`src/rtl/otter_mem_pkg.sv`:
```
// Shared types and helpers for the Otter data-port load/store aligner.
// Crossing means the access would touch bytes in two different 32-bit words.
package otter_mem_pkg;

  typedef enum logic [1:0] {
    BYTE = 2'd0,
    HALF = 2'd1,
    WORD = 2'd2
  } mem_size_t;

  typedef enum logic [1:0] {
    IDLE,
    RD_HI,
    WR_BYTES,
    RSP
  } lsu_state_t;

  localparam logic [31:0] IO_BASE_DEFAULT = 32'h1100_0000;

  function automatic logic is_crossing(input logic [31:0] addr, input logic [1:0] size);
    return ((size == HALF) && (addr[1:0] == 2'd3)) ||
           ((size == WORD) && (addr[1:0] != 2'd0));
  endfunction

endpackage

```
`src/rtl/otter_load_align.sv`:
```
// Combinational load extractor: picks the addressed bytes out of {hi, lo},
// then zero- or sign-extends them to 32 bits.
module otter_load_align
  import otter_mem_pkg::*;
(
  input  logic [31:0] hi,
  input  logic [31:0] lo,
  input  logic [1:0]  offset,
  input  logic [1:0]  size,
  input  logic        uns,
  output logic [31:0] result
);

  logic [31:0] merged;

  always_comb begin
    merged = 32'({hi, lo} >> {offset, 3'b000});
    result = merged;
    case (mem_size_t'(size))
      BYTE:    result = uns ? {24'd0, merged[7:0]}  : {{24{merged[7]}}, merged[7:0]};
      HALF:    result = uns ? {16'd0, merged[15:0]} : {{16{merged[15]}}, merged[15:0]};
      default: result = merged;
    endcase
  end

endmodule

```
`src/rtl/otter_lsu_align.sv`:
```
// Load/store aligner between the Otter MEM stage and memory port 2: issues only
// word-contained accesses, splitting or trapping accesses that cross a word.
module otter_lsu_align
  import otter_mem_pkg::*;
#(
  parameter logic [31:0] IO_BASE      = IO_BASE_DEFAULT,
  parameter bit          ENABLE_SPLIT = 1'b1
) (
  input  logic        CLK,
  input  logic        RST,
  input  logic        REQ_VALID,
  input  logic        REQ_WE,
  input  logic [31:0] REQ_ADDR,
  input  logic [31:0] REQ_WDATA,
  input  logic [1:0]  REQ_SIZE,
  input  logic        REQ_SIGN,
  output logic        STALL,
  output logic        RSP_VALID,
  output logic [31:0] RSP_RDATA,
  output logic        MISALIGN_TRAP,
  output logic [31:0] MEM_ADDR2,
  output logic [31:0] MEM_DIN2,
  output logic        MEM_WRITE2,
  output logic        MEM_READ2,
  output logic [1:0]  MEM_SIZE,
  output logic        MEM_SIGN,
  input  logic [31:0] MEM_DOUT2
);

  lsu_state_t  state_q, state_d;
  logic [31:0] addr_q, addr_d, wdata_q, wdata_d, lo_q, lo_d;
  logic [1:0]  size_q, size_d, idx_q, idx_d;
  logic        sign_q, sign_d, io_q, io_d, split_q, split_d;

  logic        req_live, req_io, req_cross;
  logic [1:0]  last_idx;
  logic [31:0] lo_word, aligned;

  assign req_live  = REQ_VALID && (REQ_SIZE != 2'd3);
  assign req_io    = (REQ_ADDR >= IO_BASE);
  assign req_cross = !req_io && is_crossing(REQ_ADDR, REQ_SIZE);
  assign last_idx  = (size_q == WORD) ? 2'd3 : 2'd1;

  // Aligned loads see the same word in both halves; split loads use the held lo word.
  assign lo_word = split_q ? lo_q : MEM_DOUT2;

  otter_load_align u_load_align (
    .hi     (MEM_DOUT2),
    .lo     (lo_word),
    .offset (addr_q[1:0]),
    .size   (size_q),
    .uns    (sign_q),
    .result (aligned)
  );

  always_ff @(posedge CLK) begin
    if (RST) begin
      state_q <= IDLE;
      addr_q  <= '0;
      wdata_q <= '0;
      lo_q    <= '0;
      size_q  <= '0;
      idx_q   <= '0;
      sign_q  <= 1'b0;
      io_q    <= 1'b0;
      split_q <= 1'b0;
    end else begin
      state_q <= state_d;
      addr_q  <= addr_d;
      wdata_q <= wdata_d;
      lo_q    <= lo_d;
      size_q  <= size_d;
      idx_q   <= idx_d;
      sign_q  <= sign_d;
      io_q    <= io_d;
      split_q <= split_d;
    end
  end

  always_comb begin
    state_d = state_q;
    addr_d  = addr_q;
    wdata_d = wdata_q;
    lo_d    = lo_q;
    size_d  = size_q;
    idx_d   = idx_q;
    sign_d  = sign_q;
    io_d    = io_q;
    split_d = split_q;
    case (state_q)
      IDLE, RSP: begin
        state_d = IDLE;
        if (req_live) begin
          addr_d  = REQ_ADDR;
          wdata_d = REQ_WDATA;
          size_d  = REQ_SIZE;
          sign_d  = REQ_SIGN;
          io_d    = req_io;
          split_d = 1'b0;
          if (req_cross) begin
            if (ENABLE_SPLIT) begin
              if (REQ_WE) begin
                state_d = WR_BYTES;
                idx_d   = 2'd1;
              end else begin
                state_d = RD_HI;
              end
            end
          end else if (!REQ_WE) begin
            state_d = RSP;
          end
        end
      end
      RD_HI: begin
        lo_d    = MEM_DOUT2;
        split_d = 1'b1;
        state_d = RSP;
      end
      WR_BYTES: begin
        if (idx_q == last_idx) state_d = IDLE;
        else                   idx_d   = idx_q + 2'd1;
      end
      default: state_d = IDLE;
    endcase
  end

  always_comb begin
    STALL         = 1'b0;
    RSP_VALID     = 1'b0;
    RSP_RDATA     = '0;
    MISALIGN_TRAP = 1'b0;
    MEM_ADDR2     = '0;
    MEM_DIN2      = '0;
    MEM_WRITE2    = 1'b0;
    MEM_READ2     = 1'b0;
    MEM_SIZE      = WORD;
    MEM_SIGN      = 1'b0;
    if (!RST) begin
      if (state_q == RSP) begin
        RSP_VALID = 1'b1;
        RSP_RDATA = io_q ? MEM_DOUT2 : aligned;
      end
      case (state_q)
        IDLE, RSP: begin
          if (req_live) begin
            if (req_cross && !ENABLE_SPLIT) begin
              MISALIGN_TRAP = 1'b1;
            end else if (req_cross && REQ_WE) begin
              // Byte 0 goes out straight from the request; the rest come from WR_BYTES.
              MEM_WRITE2 = 1'b1;
              MEM_ADDR2  = REQ_ADDR;
              MEM_DIN2   = {24'd0, REQ_WDATA[7:0]};
              MEM_SIZE   = BYTE;
              STALL      = 1'b1;
            end else if (req_cross) begin
              MEM_READ2 = 1'b1;
              MEM_ADDR2 = {REQ_ADDR[31:2], 2'b00};
              STALL     = 1'b1;
            end else if (REQ_WE) begin
              MEM_WRITE2 = 1'b1;
              MEM_ADDR2  = REQ_ADDR;
              MEM_DIN2   = REQ_WDATA;
              MEM_SIZE   = REQ_SIZE;
              MEM_SIGN   = REQ_SIGN;
            end else if (req_io) begin
              MEM_READ2 = 1'b1;
              MEM_ADDR2 = REQ_ADDR;
              MEM_SIZE  = REQ_SIZE;
              MEM_SIGN  = REQ_SIGN;
            end else begin
              MEM_READ2 = 1'b1;
              MEM_ADDR2 = {REQ_ADDR[31:2], 2'b00};
            end
          end
        end
        RD_HI: begin
          MEM_READ2 = 1'b1;
          MEM_ADDR2 = {addr_q[31:2], 2'b00} + 32'd4;
        end
        WR_BYTES: begin
          MEM_WRITE2 = 1'b1;
          MEM_ADDR2  = addr_q + 32'(idx_q);
          MEM_DIN2   = {24'd0, 8'(wdata_q >> {idx_q, 3'b000})};
          MEM_SIZE   = BYTE;
          STALL      = (idx_q != last_idx);
        end
        default: ;
      endcase
    end
  end

endmodule

```
`config.mk`:
```
export PLATFORM = ihp-sg13g2
export DESIGN_NAME = otter_lsu_align
export DESIGN_NICKNAME = d
export VERILOG_FILES = /design/src/rtl/otter_mem_pkg.sv /design/src/rtl/otter_load_align.sv /design/src/rtl/otter_lsu_align.sv
export SDC_FILE = /design/constraint.sdc
export NUM_CORES = 1
export LEC_CHECK = 0
export BUFFER_PORTS_ARGS = -buffer_cell sg13g2_buf_2
export CORE_AREA = 20 20 199 202
export CTS_CLUSTER_SIZE = 7
export DETAILED_ROUTE_END_ITERATION = 12
export DIE_AREA = 0 0 219 222
export PLACE_DENSITY_LB_ADDON = 0.05
export RECOVER_POWER = 25
export SYNTH_ARGS = -nofsm -noshare
export SYNTH_HDL_FRONTEND = slang
export SYNTH_HIERARCHICAL = 1
export SYNTH_SLANG_ARGS = --single-unit
```
`constraint.sdc`:
```
create_clock -name CLK -period 1.5 [get_ports CLK]
set_clock_uncertainty 0.1 [all_clocks]
set_input_delay 0.075 -clock CLK [delete_from_list [all_inputs] [get_ports CLK]]
set_output_delay 0.075 -clock CLK [all_outputs]
set_load 0.01 [all_outputs]
```
==> results.cfg, run 1 <==
[clock_network]
clockBufferDepth = 2
clock_sinks = 105
cts_tree = built
path_clk_slew_ns = 0.03
cts-root-buf = buf_8
cts_buffers = 17
insertion_delay_ns = 0.30
ctsHtreeMaxLevel = 4

[cells_and_area]
layout-drive-gt1-share_pct = 25.7
stdcell_area_um2 = 23200
diodes = 0
fillers = 1479
instances_no_fill = 1679
fin_nets = 1777
synthToLayoutAreaGrowth_pct = 47.7

[sta]
slew_viol_final = 0
worst_pin_slew_ns = 0.282
fmax_mhz = 556
hold_viol = 0
max-slew-margin-rel_pct = 88.8
drv_fanout = 1
grt_setup_unrepaired = yes
setup_slack_ns = -0.300
fin_setup_tns_ns = -21.18
fin_crit_sh_pct = 120
setup_viol = 141
fin_crit_ns = 1.80

[critical_path]
rr_worst_depth = 7
worstSetupPathType = register to output pin
critPathLaunchType = register
cp.arrival_ns = 1.63
crit_top_cell = mux2_2
crit_buf_inv = 2
r2r_start = state_q[0]$_SDFFE_PP0P_
cp_data_required_time_ns = 1.32
r2r-end = lo_q[17]$_SDFFE_PP0P_
ff2ff_setup_slack_ns = -0.10
cp-end-kind = output pin
path_cells = mux2_2 > mux4_1 > mux2_2 > buf_8 > a21o_1 > nor2b_1 > a21oi_1 > nor2_1 > buf_2
crit_family = multiplexers
max_stage_delay_ns = 0.24
path_max_fanout = 8
critical_path.slowest_cell = dfrbpq_2

[floorplanning]
die_area_um2 = 48600
nWellTaps = 0
coreArea_um2 = 31700
rows = 47
boundaryPins = 207
initial_core_util_pct = 49.5
die_h_um = 222
chipWidth_um = 219

[worst_hold_path]
hold_depth = 3
hold_class = primary input to register
worstHoldStart = RST
hold_path_end = addr_q[31]$_SDFFE_PP0P_

[logic_synthesis]
ys_types = 38
syn_area_um2 = 15700
ys.flop_type = dfrbpq_1
yosysWarnings = 4
ys_seq_area_share_pct = 32.8
avgSynthCellArea_um2 = 14.4
syn_inst = 1091
ys_ff_latch = 105

[power_and_ir_drop]
total_power_w = 0.00939
ir_drop_mv = 23.5
power_density_nw_per_um2 = 405
leakage_nw = 722

[global_route]
track_usage_pct = 11.5
grt_max_degree = 17
grt_overflow = 0
antenna_found_initial = 0
grt_pass1_vias = 9394
grt_pass1_wl_mm = 64.6

[routing]
ant_nets = 0
firstDrtPassIters = 4
vias = 9753
routedWlPerCell_um = 25.8
finalWirelength_mm = 43.4
viasPerCell = 5.81
drc = 0
drt_first_iter_violations = 598

[place]
gp_congestion = 0.570
place_area_um2 = 18900
portBuffers = 205
post-place-cells = 1489
post-dp-hpwl_mm = 33.0

[outcome]
outcome = complete, but fails checks
violations = fanout limit, setup timing

[flow_run]
cap_violations = 0
[how the worst max path moves through the flow]
| stage | startpoint | depth (start not counted) | to | slack [ns] |
|---|---|---|---|---|
| after floorplan | split_q$_SDFFE_PP0P_ | 10 | RSP_RDATA[24] | 0.02 |
| after global placement | split_q$_SDFFE_PP0P_ | 9 | RSP_RDATA[25] | -0.05 |
| after detailed placement | split_q$_SDFFE_PP0P_ | 9 | RSP_RDATA[25] | -0.08 |
| after CTS | split_q$_SDFFE_PP0P_ | 9 | RSP_RDATA[25] | -0.30 |
| after global routing | addr_q[10]$_SDFFE_PP0P_ | 9 | MEM_ADDR2[28] | -0.43 |
| final | split_q$_SDFFE_PP0P_ | 9 | RSP_RDATA[17] | -0.30 |
[registers in the layout, summed over array words and instances (netlist names)]
register / flops
state_q: 2
wdata_q: 32
split_q: 1
io_q: 1
size_q: 2
sign_q: 1
addr_q: 32
lo_q: 32
idx_q: 2
[routing by layer]
layer	track usage (%)	wire, um
Metal2	31.9	24100
Metal3	15.9	17000
Metal4	0.0829	2250
Metal5	0	0
[where the power goes]
| part | internal [W] | total, W | switching (W) |
|---|---|---|---|
| Clock | 0.00161 | 0.00244 | 0.000825 |
| Sequential | 0.00408 | 0.00419 | 0.000111 |
| Combinational | 0.00151 | 0.00277 | 0.00126 |
| Total | 0.00720 | 0.00939 | 0.00220 |
[worst register-to-register path, stage delays in order (launching register included)]
cell and delay, ns:
dfrbpq_1 0.21, buf_1 0.11, buf_1 0.14, nor2b_1 0.30
buf_1 0.24, buf_1 0.20, nand2_1 0.09, a21oi_1 0.08
[per-stage QoR]
| step | utilization (%) | setup WS (ns) | hold WS [ns] |
|---|---|---|---|
| floorplan | - | 0.0231 | 0.0808 |
| global placement | 59.6 | -0.0507 | 0.155 |
| detailed placement | 59.6 | -0.0796 | 0.156 |
| CTS | 71.0 | -0.300 | 0.00756 |
| global route | 73.1 | -0.427 | 0.0282 |
| finish | 73.1 | -0.300 | 0.0357 |
[cell families (layout without fill, tap and decap cells)]
family	after synthesis	count (layout)	share of synthesized area, %
compound gates	242	242	15.1
xor+xnor	22	22	2.03
buf+inv	142	626	8.58
flops	105	105	32.8
mux	79	79	14.5
other cells	2	106	0.0924
simple gates	499	499	27.0
[placed cells by master, fill, tap and decap left out, types with 28 or more instances in the layout]
cell type	instances
a21o_1	29
a21oi_1	123
a21oi_2	36
and2_1	32
and3_1	28
buf_1	166
buf_16	32
buf_2	251
buf_8	33
dfrbpq_1	95
dlygate4sd3_1	98
inv_1	33
mux2_1	29
mux4_1	42
nand2_1	239
nor2_1	52
o21ai_1	34
tiehi	105
[synthesized netlist by cell type, drive strengths merged (13+ instances only)]
cell / n / share of area (%)
nand2: 246 / 11
xor2: 13 / 1.2
and2: 35 / 2.0
mux2: 37 / 4.3
mux4: 42 / 10
nor2b: 42 / 2.4
a21oi: 159 / 9.2
nor2: 61 / 2.8
a21o: 29 / 2.3
nand3: 27 / 1.6
inv: 26 / 0.90
buf: 116 / 7.7
and3: 28 / 2.3
nand4: 17 / 1.2
dfrbpq: 105 / 33
o21ai: 34 / 2.0
[cell type report]
| class | instances | area (um2) | area share, % |
|---|---|---|---|
| Tie cell | 106 | 769 | 3.32 |
| Clock buffer | 17 | 749 | 3.23 |
| Clock inverter | 7 | 38.1 | 0.164 |
| Inverter | 26 | 142 | 0.610 |
| Timing Repair Buffer | 576 | 6750 | 29.1 |
| Multi-Input combinational cell | 842 | 9580 | 41.3 |
| Sequential cell | 105 | 5160 | 22.3 |
[what timing repair did]
item                       CTS  global route
setup buffers               48            30
setup endpoints to repair  101           137
gates resized for setup    130            99
hold endpoints to repair    98             0
hold buffers                98             0
pin swaps                   80            55
(Power assumes the default switching activity.)
==> run 2: changes to the inputs <==
Settings changed: RECOVER_POWER 25 to default.
==> run 2 against run 1 <==
The flow still finishes with violations (fanout limit, setup timing). Critical path type unchanged. Maximum frequency is 0.11% lower. Highest routed layer unchanged. Sequential share of layout area hardly changed. Global-route usage stayed put.
==> results.cfg, run 2 (synthesis gave the netlist of run 1 again) <==
[cells_and_area]
layout_common_cells = buf_2 (251), nand2_1 (239), buf_1 (163), a21oi_1 (123), tiehi (105)
final_core_util_pct = 73.2
mostFrequentLayoutCell = buf_2
stdcell_area_um2 = 23200
layout-drive-gt1-share_pct = 26.1
diodes = 0
fin_nets = 1777
synthToLayoutAreaGrowth_pct = 48.0
top_regs = addr_q: 32 flops, lo_q: 32 flops, wdata_q: 32 flops

[clock_network]
cts-root-buf = buf_8
path_clk_slew_ns = 0.03
cts_buffers = 17
clock_sinks = 105
clockBufferDepth = 2
cts_tree = built
ctsHtreeMaxLevel = 4
insertion_delay_ns = 0.30

[critical_path]
worstSetupEndpoint = RSP_RDATA[17]
worstSetupPathType = register to output pin
path_max_fanout = 8
critPathLaunchType = register
startpoint = split_q$_SDFFE_PP0P_
cp_data_required_time_ns = 1.32
ff2ff_setup_slack_ns = 0.06
max_stage_delay_ns = 0.24
path_cells = mux2_2 > mux4_1 > mux2_2 > buf_8 > a21o_1 > nor2b_1 > a21oi_1 > nor2_1 > buf_2
r2r_start = state_q[0]$_SDFFE_PP0P_
rr_worst_depth = 10
cp-end-kind = output pin
crit_top_cell = mux2_2
cp.arrival_ns = 1.63
r2r-end = wdata_q[7]$_SDFFE_PP0P_
critical_path.slowest_cell = dfrbpq_2

[power_and_ir_drop]
clkPwrFrac_pct = 25.9
p_int_w = 0.00721
p_seq_share_pct = 44.5
power_density_nw_per_um2 = 405
leakage_nw = 722
comb_power_share_pct = 29.6
p_switching_w = 0.00220
total_power_w = 0.00941
switching_share_pct = 23.3
ir_drop_mv = 23.5

[floorplanning]
boundaryPins = 207
nWellTaps = 0
chipWidth_um = 219
die_area_um2 = 48600
rows = 47
initial_core_util_pct = 49.5
coreArea_um2 = 31700
die_h_um = 222

[global_route]
grt_pass1_wl_mm = 64.6
metal2_usage_pct = 31.9
grt_use_metal3_pct = 15.9
track_usage_pct = 11.5
grt_max_degree = 17
grt-busiest-layer = Metal2
grt_use_metal4_pct = 0.0829
grt_overflow = 0
grt_pass1_vias = 9394
antenna_found_initial = 0

[routing]
firstDrtPassIters = 5
drt_first_iter_violations = 648
ant_nets = 0
vias = 9761
finalWirelength_mm = 43.4
viasPerCell = 5.81
routedWlPerCell_um = 25.8
drc = 0

[place]
post-dp-hpwl_mm = 33.0
gp_congestion = 0.570
place_area_um2 = 18900
portBuffers = 205

[sta]
hold_viol = 0
fmax_mhz = 555
setup_viol = 101
drv_fanout = 1
slew_viol_final = 0
setup_slack_ns = -0.302
fin_crit_sh_pct = 120
grt_setup_unrepaired = yes
fin_crit_ns = 1.80
worst_pin_slew_ns = 0.247
max-slew-margin-rel_pct = 90.1

[worst_hold_path]
hold_class = primary input to register

[outcome]
violations = fanout limit, setup timing
outcome = complete, but fails checks

[flow_run]
cap_violations = 0
[run 2: metal layers]
layer,vias to the layer above,wire (um)
Metal1,4964,-
Metal2,4424,23800
Metal3,373,17000
Metal4,0,2500
Metal5,-,0
[run 2: through the flow]
| step | setup TNS [ns] | hold WS [ns] | std cells | worst slack, ns |
|---|---|---|---|---|
| floorplan | 0 | 0.0808 | 1195 | 0.0231 |
| global placement | -0.198 | 0.155 | 1489 | -0.0507 |
| detailed placement | -0.985 | 0.156 | 1489 | -0.0796 |
| CTS | -16.76 | 0.00756 | 1657 | -0.300 |
| global route | -26.15 | 0.0282 | 1679 | -0.427 |
| finish | -16.48 | 0.0255 | 1679 | -0.302 |
[run 2: area by class of cell]
| class | instances | area [um2] |
|---|---|---|
| timing repair buffer | 576 | 6790 |
| multi-input combinational | 842 | 9580 |
| fill | 1470 | 8490 |
| tie | 106 | 769 |
| clock buffer | 17 | 749 |
| inverter | 26 | 142 |
| sequential | 105 | 5160 |
| clock inverter | 7 | 38.1 |
[run 2: worst min-delay path by stage]
stage                                     to           from  cells after the start
floorplan             addr_q[0]$_SDFFE_PP0P_    REQ_ADDR[0]                      2
global placement     addr_q[12]$_SDFFE_PP0P_   REQ_ADDR[12]                      3
detailed placement  wdata_q[30]$_SDFFE_PP0P_  REQ_WDATA[30]                      3
CTS                   size_q[1]$_SDFFE_PP0P_            RST                      3
global route          addr_q[0]$_SDFFE_PP0P_            RST                      3
finish               addr_q[31]$_SDFFE_PP0P_            RST                      3
[run 2: repair_timing]
item | 4_1_cts | 5_1_grt
hold buffers | 98 | 0
gates resized for setup | 130 | 99
setup endpoints to repair | 101 | 137
setup buffers | 48 | 30
hold endpoints to repair | 98 | 0
pin swaps | 80 | 55
[run 2: worst max-delay path, delay by kind of cell, from the launching register on]
family,cells,cell delay [ns]
mux,3,0.60
compound gates,2,0.19
flops,1,0.24
buf+inv,2,0.18
simple gates,2,0.12
[run 2: power groups by stage]
stage          Combinational (W)  Clock [W]  Sequential, W
2_1_floorplan            0.00147          0        0.00416
3_3_place_gp             0.00205          0        0.00421
3_5_place_dp             0.00207          0        0.00422
4_1_cts                  0.00255    0.00249        0.00419
5_1_grt                  0.00299    0.00258        0.00421
6_report                 0.00278    0.00243        0.00419
==> run 3: changes to the inputs <==
Settings changed: PLACE_DENSITY_LB_ADDON 0.05 to 0.15.
==> run 3 against run 2 <==
Largest cell class unchanged. Critical path type unchanged. Wire length increased by 3.3%. Sequential cell count stayed put. Critical path depth increased by 1. Final area is 0.36% higher. Register-to-register slack got worse by 0.16 ns. The run still ends with fanout limit, setup timing unresolved. Core utilization rose by 0.26 points. Setup slack got worse by 0.029 ns. Via count increased by 3.4%. Die area stayed put. Highest routed layer is now Metal5. Clock power barely moved.
==> results.cfg, run 3 (synthesis gave the netlist of run 1 again) <==
[outcome]
outcome = complete, but fails checks
violations = fanout limit, setup timing

[clock_network]
cts_buffers = 17
cts_tree = built
clockBufferDepth = 2
clock_sinks = 105
path_clk_slew_ns = 0.03
insertion_delay_ns = 0.30
cts-root-buf = buf_8
ctsHtreeMaxLevel = 4

[sta]
fmax_mhz = 546
setup_viol = 108
fin_crit_sh_pct = 122
fin_setup_tns_ns = -18.48
drv_fanout = 1
max-slew-margin-rel_pct = 89.3
fin_crit_ns = 1.83
slew_viol_final = 0
hold_viol = 0
grt_setup_unrepaired = yes
hold_ws_ns = 0.0494
worst_pin_slew_ns = 0.269
setup_slack_ns = -0.332

[floorplanning]
die_area_um2 = 48600
rows = 47
initial_core_util_pct = 49.5
chipWidth_um = 219
boundaryPins = 207
die_h_um = 222
coreArea_um2 = 31700
nWellTaps = 0

[critical_path]
cp_data_required_time_ns = 1.32
crit_buf_inv = 3
ff2ff_setup_slack_ns = -0.10
cp-end-kind = output pin
path_cells = buf_8 > mux2_1 > mux4_1 > mux2_2 > buf_1 > a21o_1 > nor2b_2 > a21oi_2 > nor2_2 > buf_2
worstSetupPathType = register to output pin
cp.arrival_ns = 1.66
critPathLaunchType = register
path_max_fanout = 6
crit_family = multiplexers
critical_path.slowest_cell = mux4_1
max_stage_delay_ns = 0.20

[worst_hold_path]
hold_class = primary input to register

[power_and_ir_drop]
power_density_nw_per_um2 = 405
leakage_nw = 727
ir_drop_mv = 15.4

[cells_and_area]
layout-drive-gt1-share_pct = 26.4
mostFrequentLayoutCell = buf_2
fin_nets = 1790
layout_common_cells = buf_2 (249), nand2_1 (236), buf_1 (174), a21oi_1 (125), tiehi (105)
synthToLayoutAreaGrowth_pct = 48.5
top_regs = addr_q: 32 flops, lo_q: 32 flops, wdata_q: 32 flops
diodes = 0

[routing]
viasPerCell = 5.97
routedWlPerCell_um = 26.5
ant_nets = 0
finalWirelength_mm = 44.8
vias = 10096
firstDrtPassIters = 4
drc = 0
drt_first_iter_violations = 625

[global_route]
grt_overflow = 0
grt_max_degree = 17
grt_pass1_wl_mm = 65.9
grt_pass1_vias = 9750
track_usage_pct = 11.6
antenna_found_initial = 0

[flow_run]
cap_violations = 0

[place]
gp_congestion = 0.560
place_ws_ns = -0.0149
portBuffers = 205
post-dp-hpwl_mm = 32.5
-- run 3: changes by cell type in the layout (fill, tap and decap cells not counted), sizes merged --
cell,previous run,this run
buf,495,506
dlygate4sd3,98,100
-- run 3: path summary, 6_finish.rpt --
| check | startpoint | to | depth (start not counted) |
|---|---|---|---|
| max reg2reg | state_q[0]$_SDFFE_PP0P_ | state_q[0]$_SDFFE_PP0P_ | 14 |
| min | RST | state_q[0]$_SDFFE_PP0P_ | 3 |
| min reg2reg | wdata_q[28]$_SDFFE_PP0P_ | wdata_q[28]$_SDFFE_PP0P_ | 2 |
| max | split_q$_SDFFE_PP0P_ | RSP_RDATA[24] | 10 |
-- run 3: report_power, final --
part	total, W	internal [W]	switching (W)
sequential	0.00418	0.00408	0.000103
clock	0.00244	0.00161	0.000829
combinational	0.00283	0.00151	0.00131
-- run 3: layout make-up --
type / instances / area, um2
Inverter: 26 / 142
Multi-Input combinational cell: 842 / 9610
Clock buffer: 17 / 749
Fill cell: 1420 / 8400
Tie cell: 106 / 769
Clock inverter: 7 / 38.1
Sequential cell: 105 / 5160
Timing Repair Buffer: 589 / 6850
-- run 3: worst min-delay path: stages --
cell and delay (ns):
buf_2 0.10, buf_1 0.17, nor2_2 0.06
-- run 3: repair_timing --
| action | CTS | global route |
|---|---|---|
| pin swaps | 70 | 67 |
| endpoints found under the setup margin | 102 | 113 |
| resized for setup | 119 | 115 |
| setup buffers | 47 | 40 |
| hold endpoints to repair | 100 | 0 |
| hold buffers | 100 | 0 |
| cloned | 0 | 0 |
-- run 3: metrics by stage --
stage	instance area [um2]	util, %	total power (W)	std cells
floorplan	16500	-	0.00563	1195
global placement	18900	59.6	0.00626	1492
finish	23300	73.5	0.00945	1692
CTS	22500	70.8	0.00919	1658
global route	23300	73.5	0.00979	1692
detailed placement	18900	59.6	0.00629	1492
-- run 3: layer usage --
layer   vias to the layer above  wire length [um]  track usage [%]
Metal1                     4984                 -                -
Metal2                     4684             24100             31.1
Metal3                      420             17900             16.6
Metal4                        8              2730            0.562
Metal5                        -                57                0
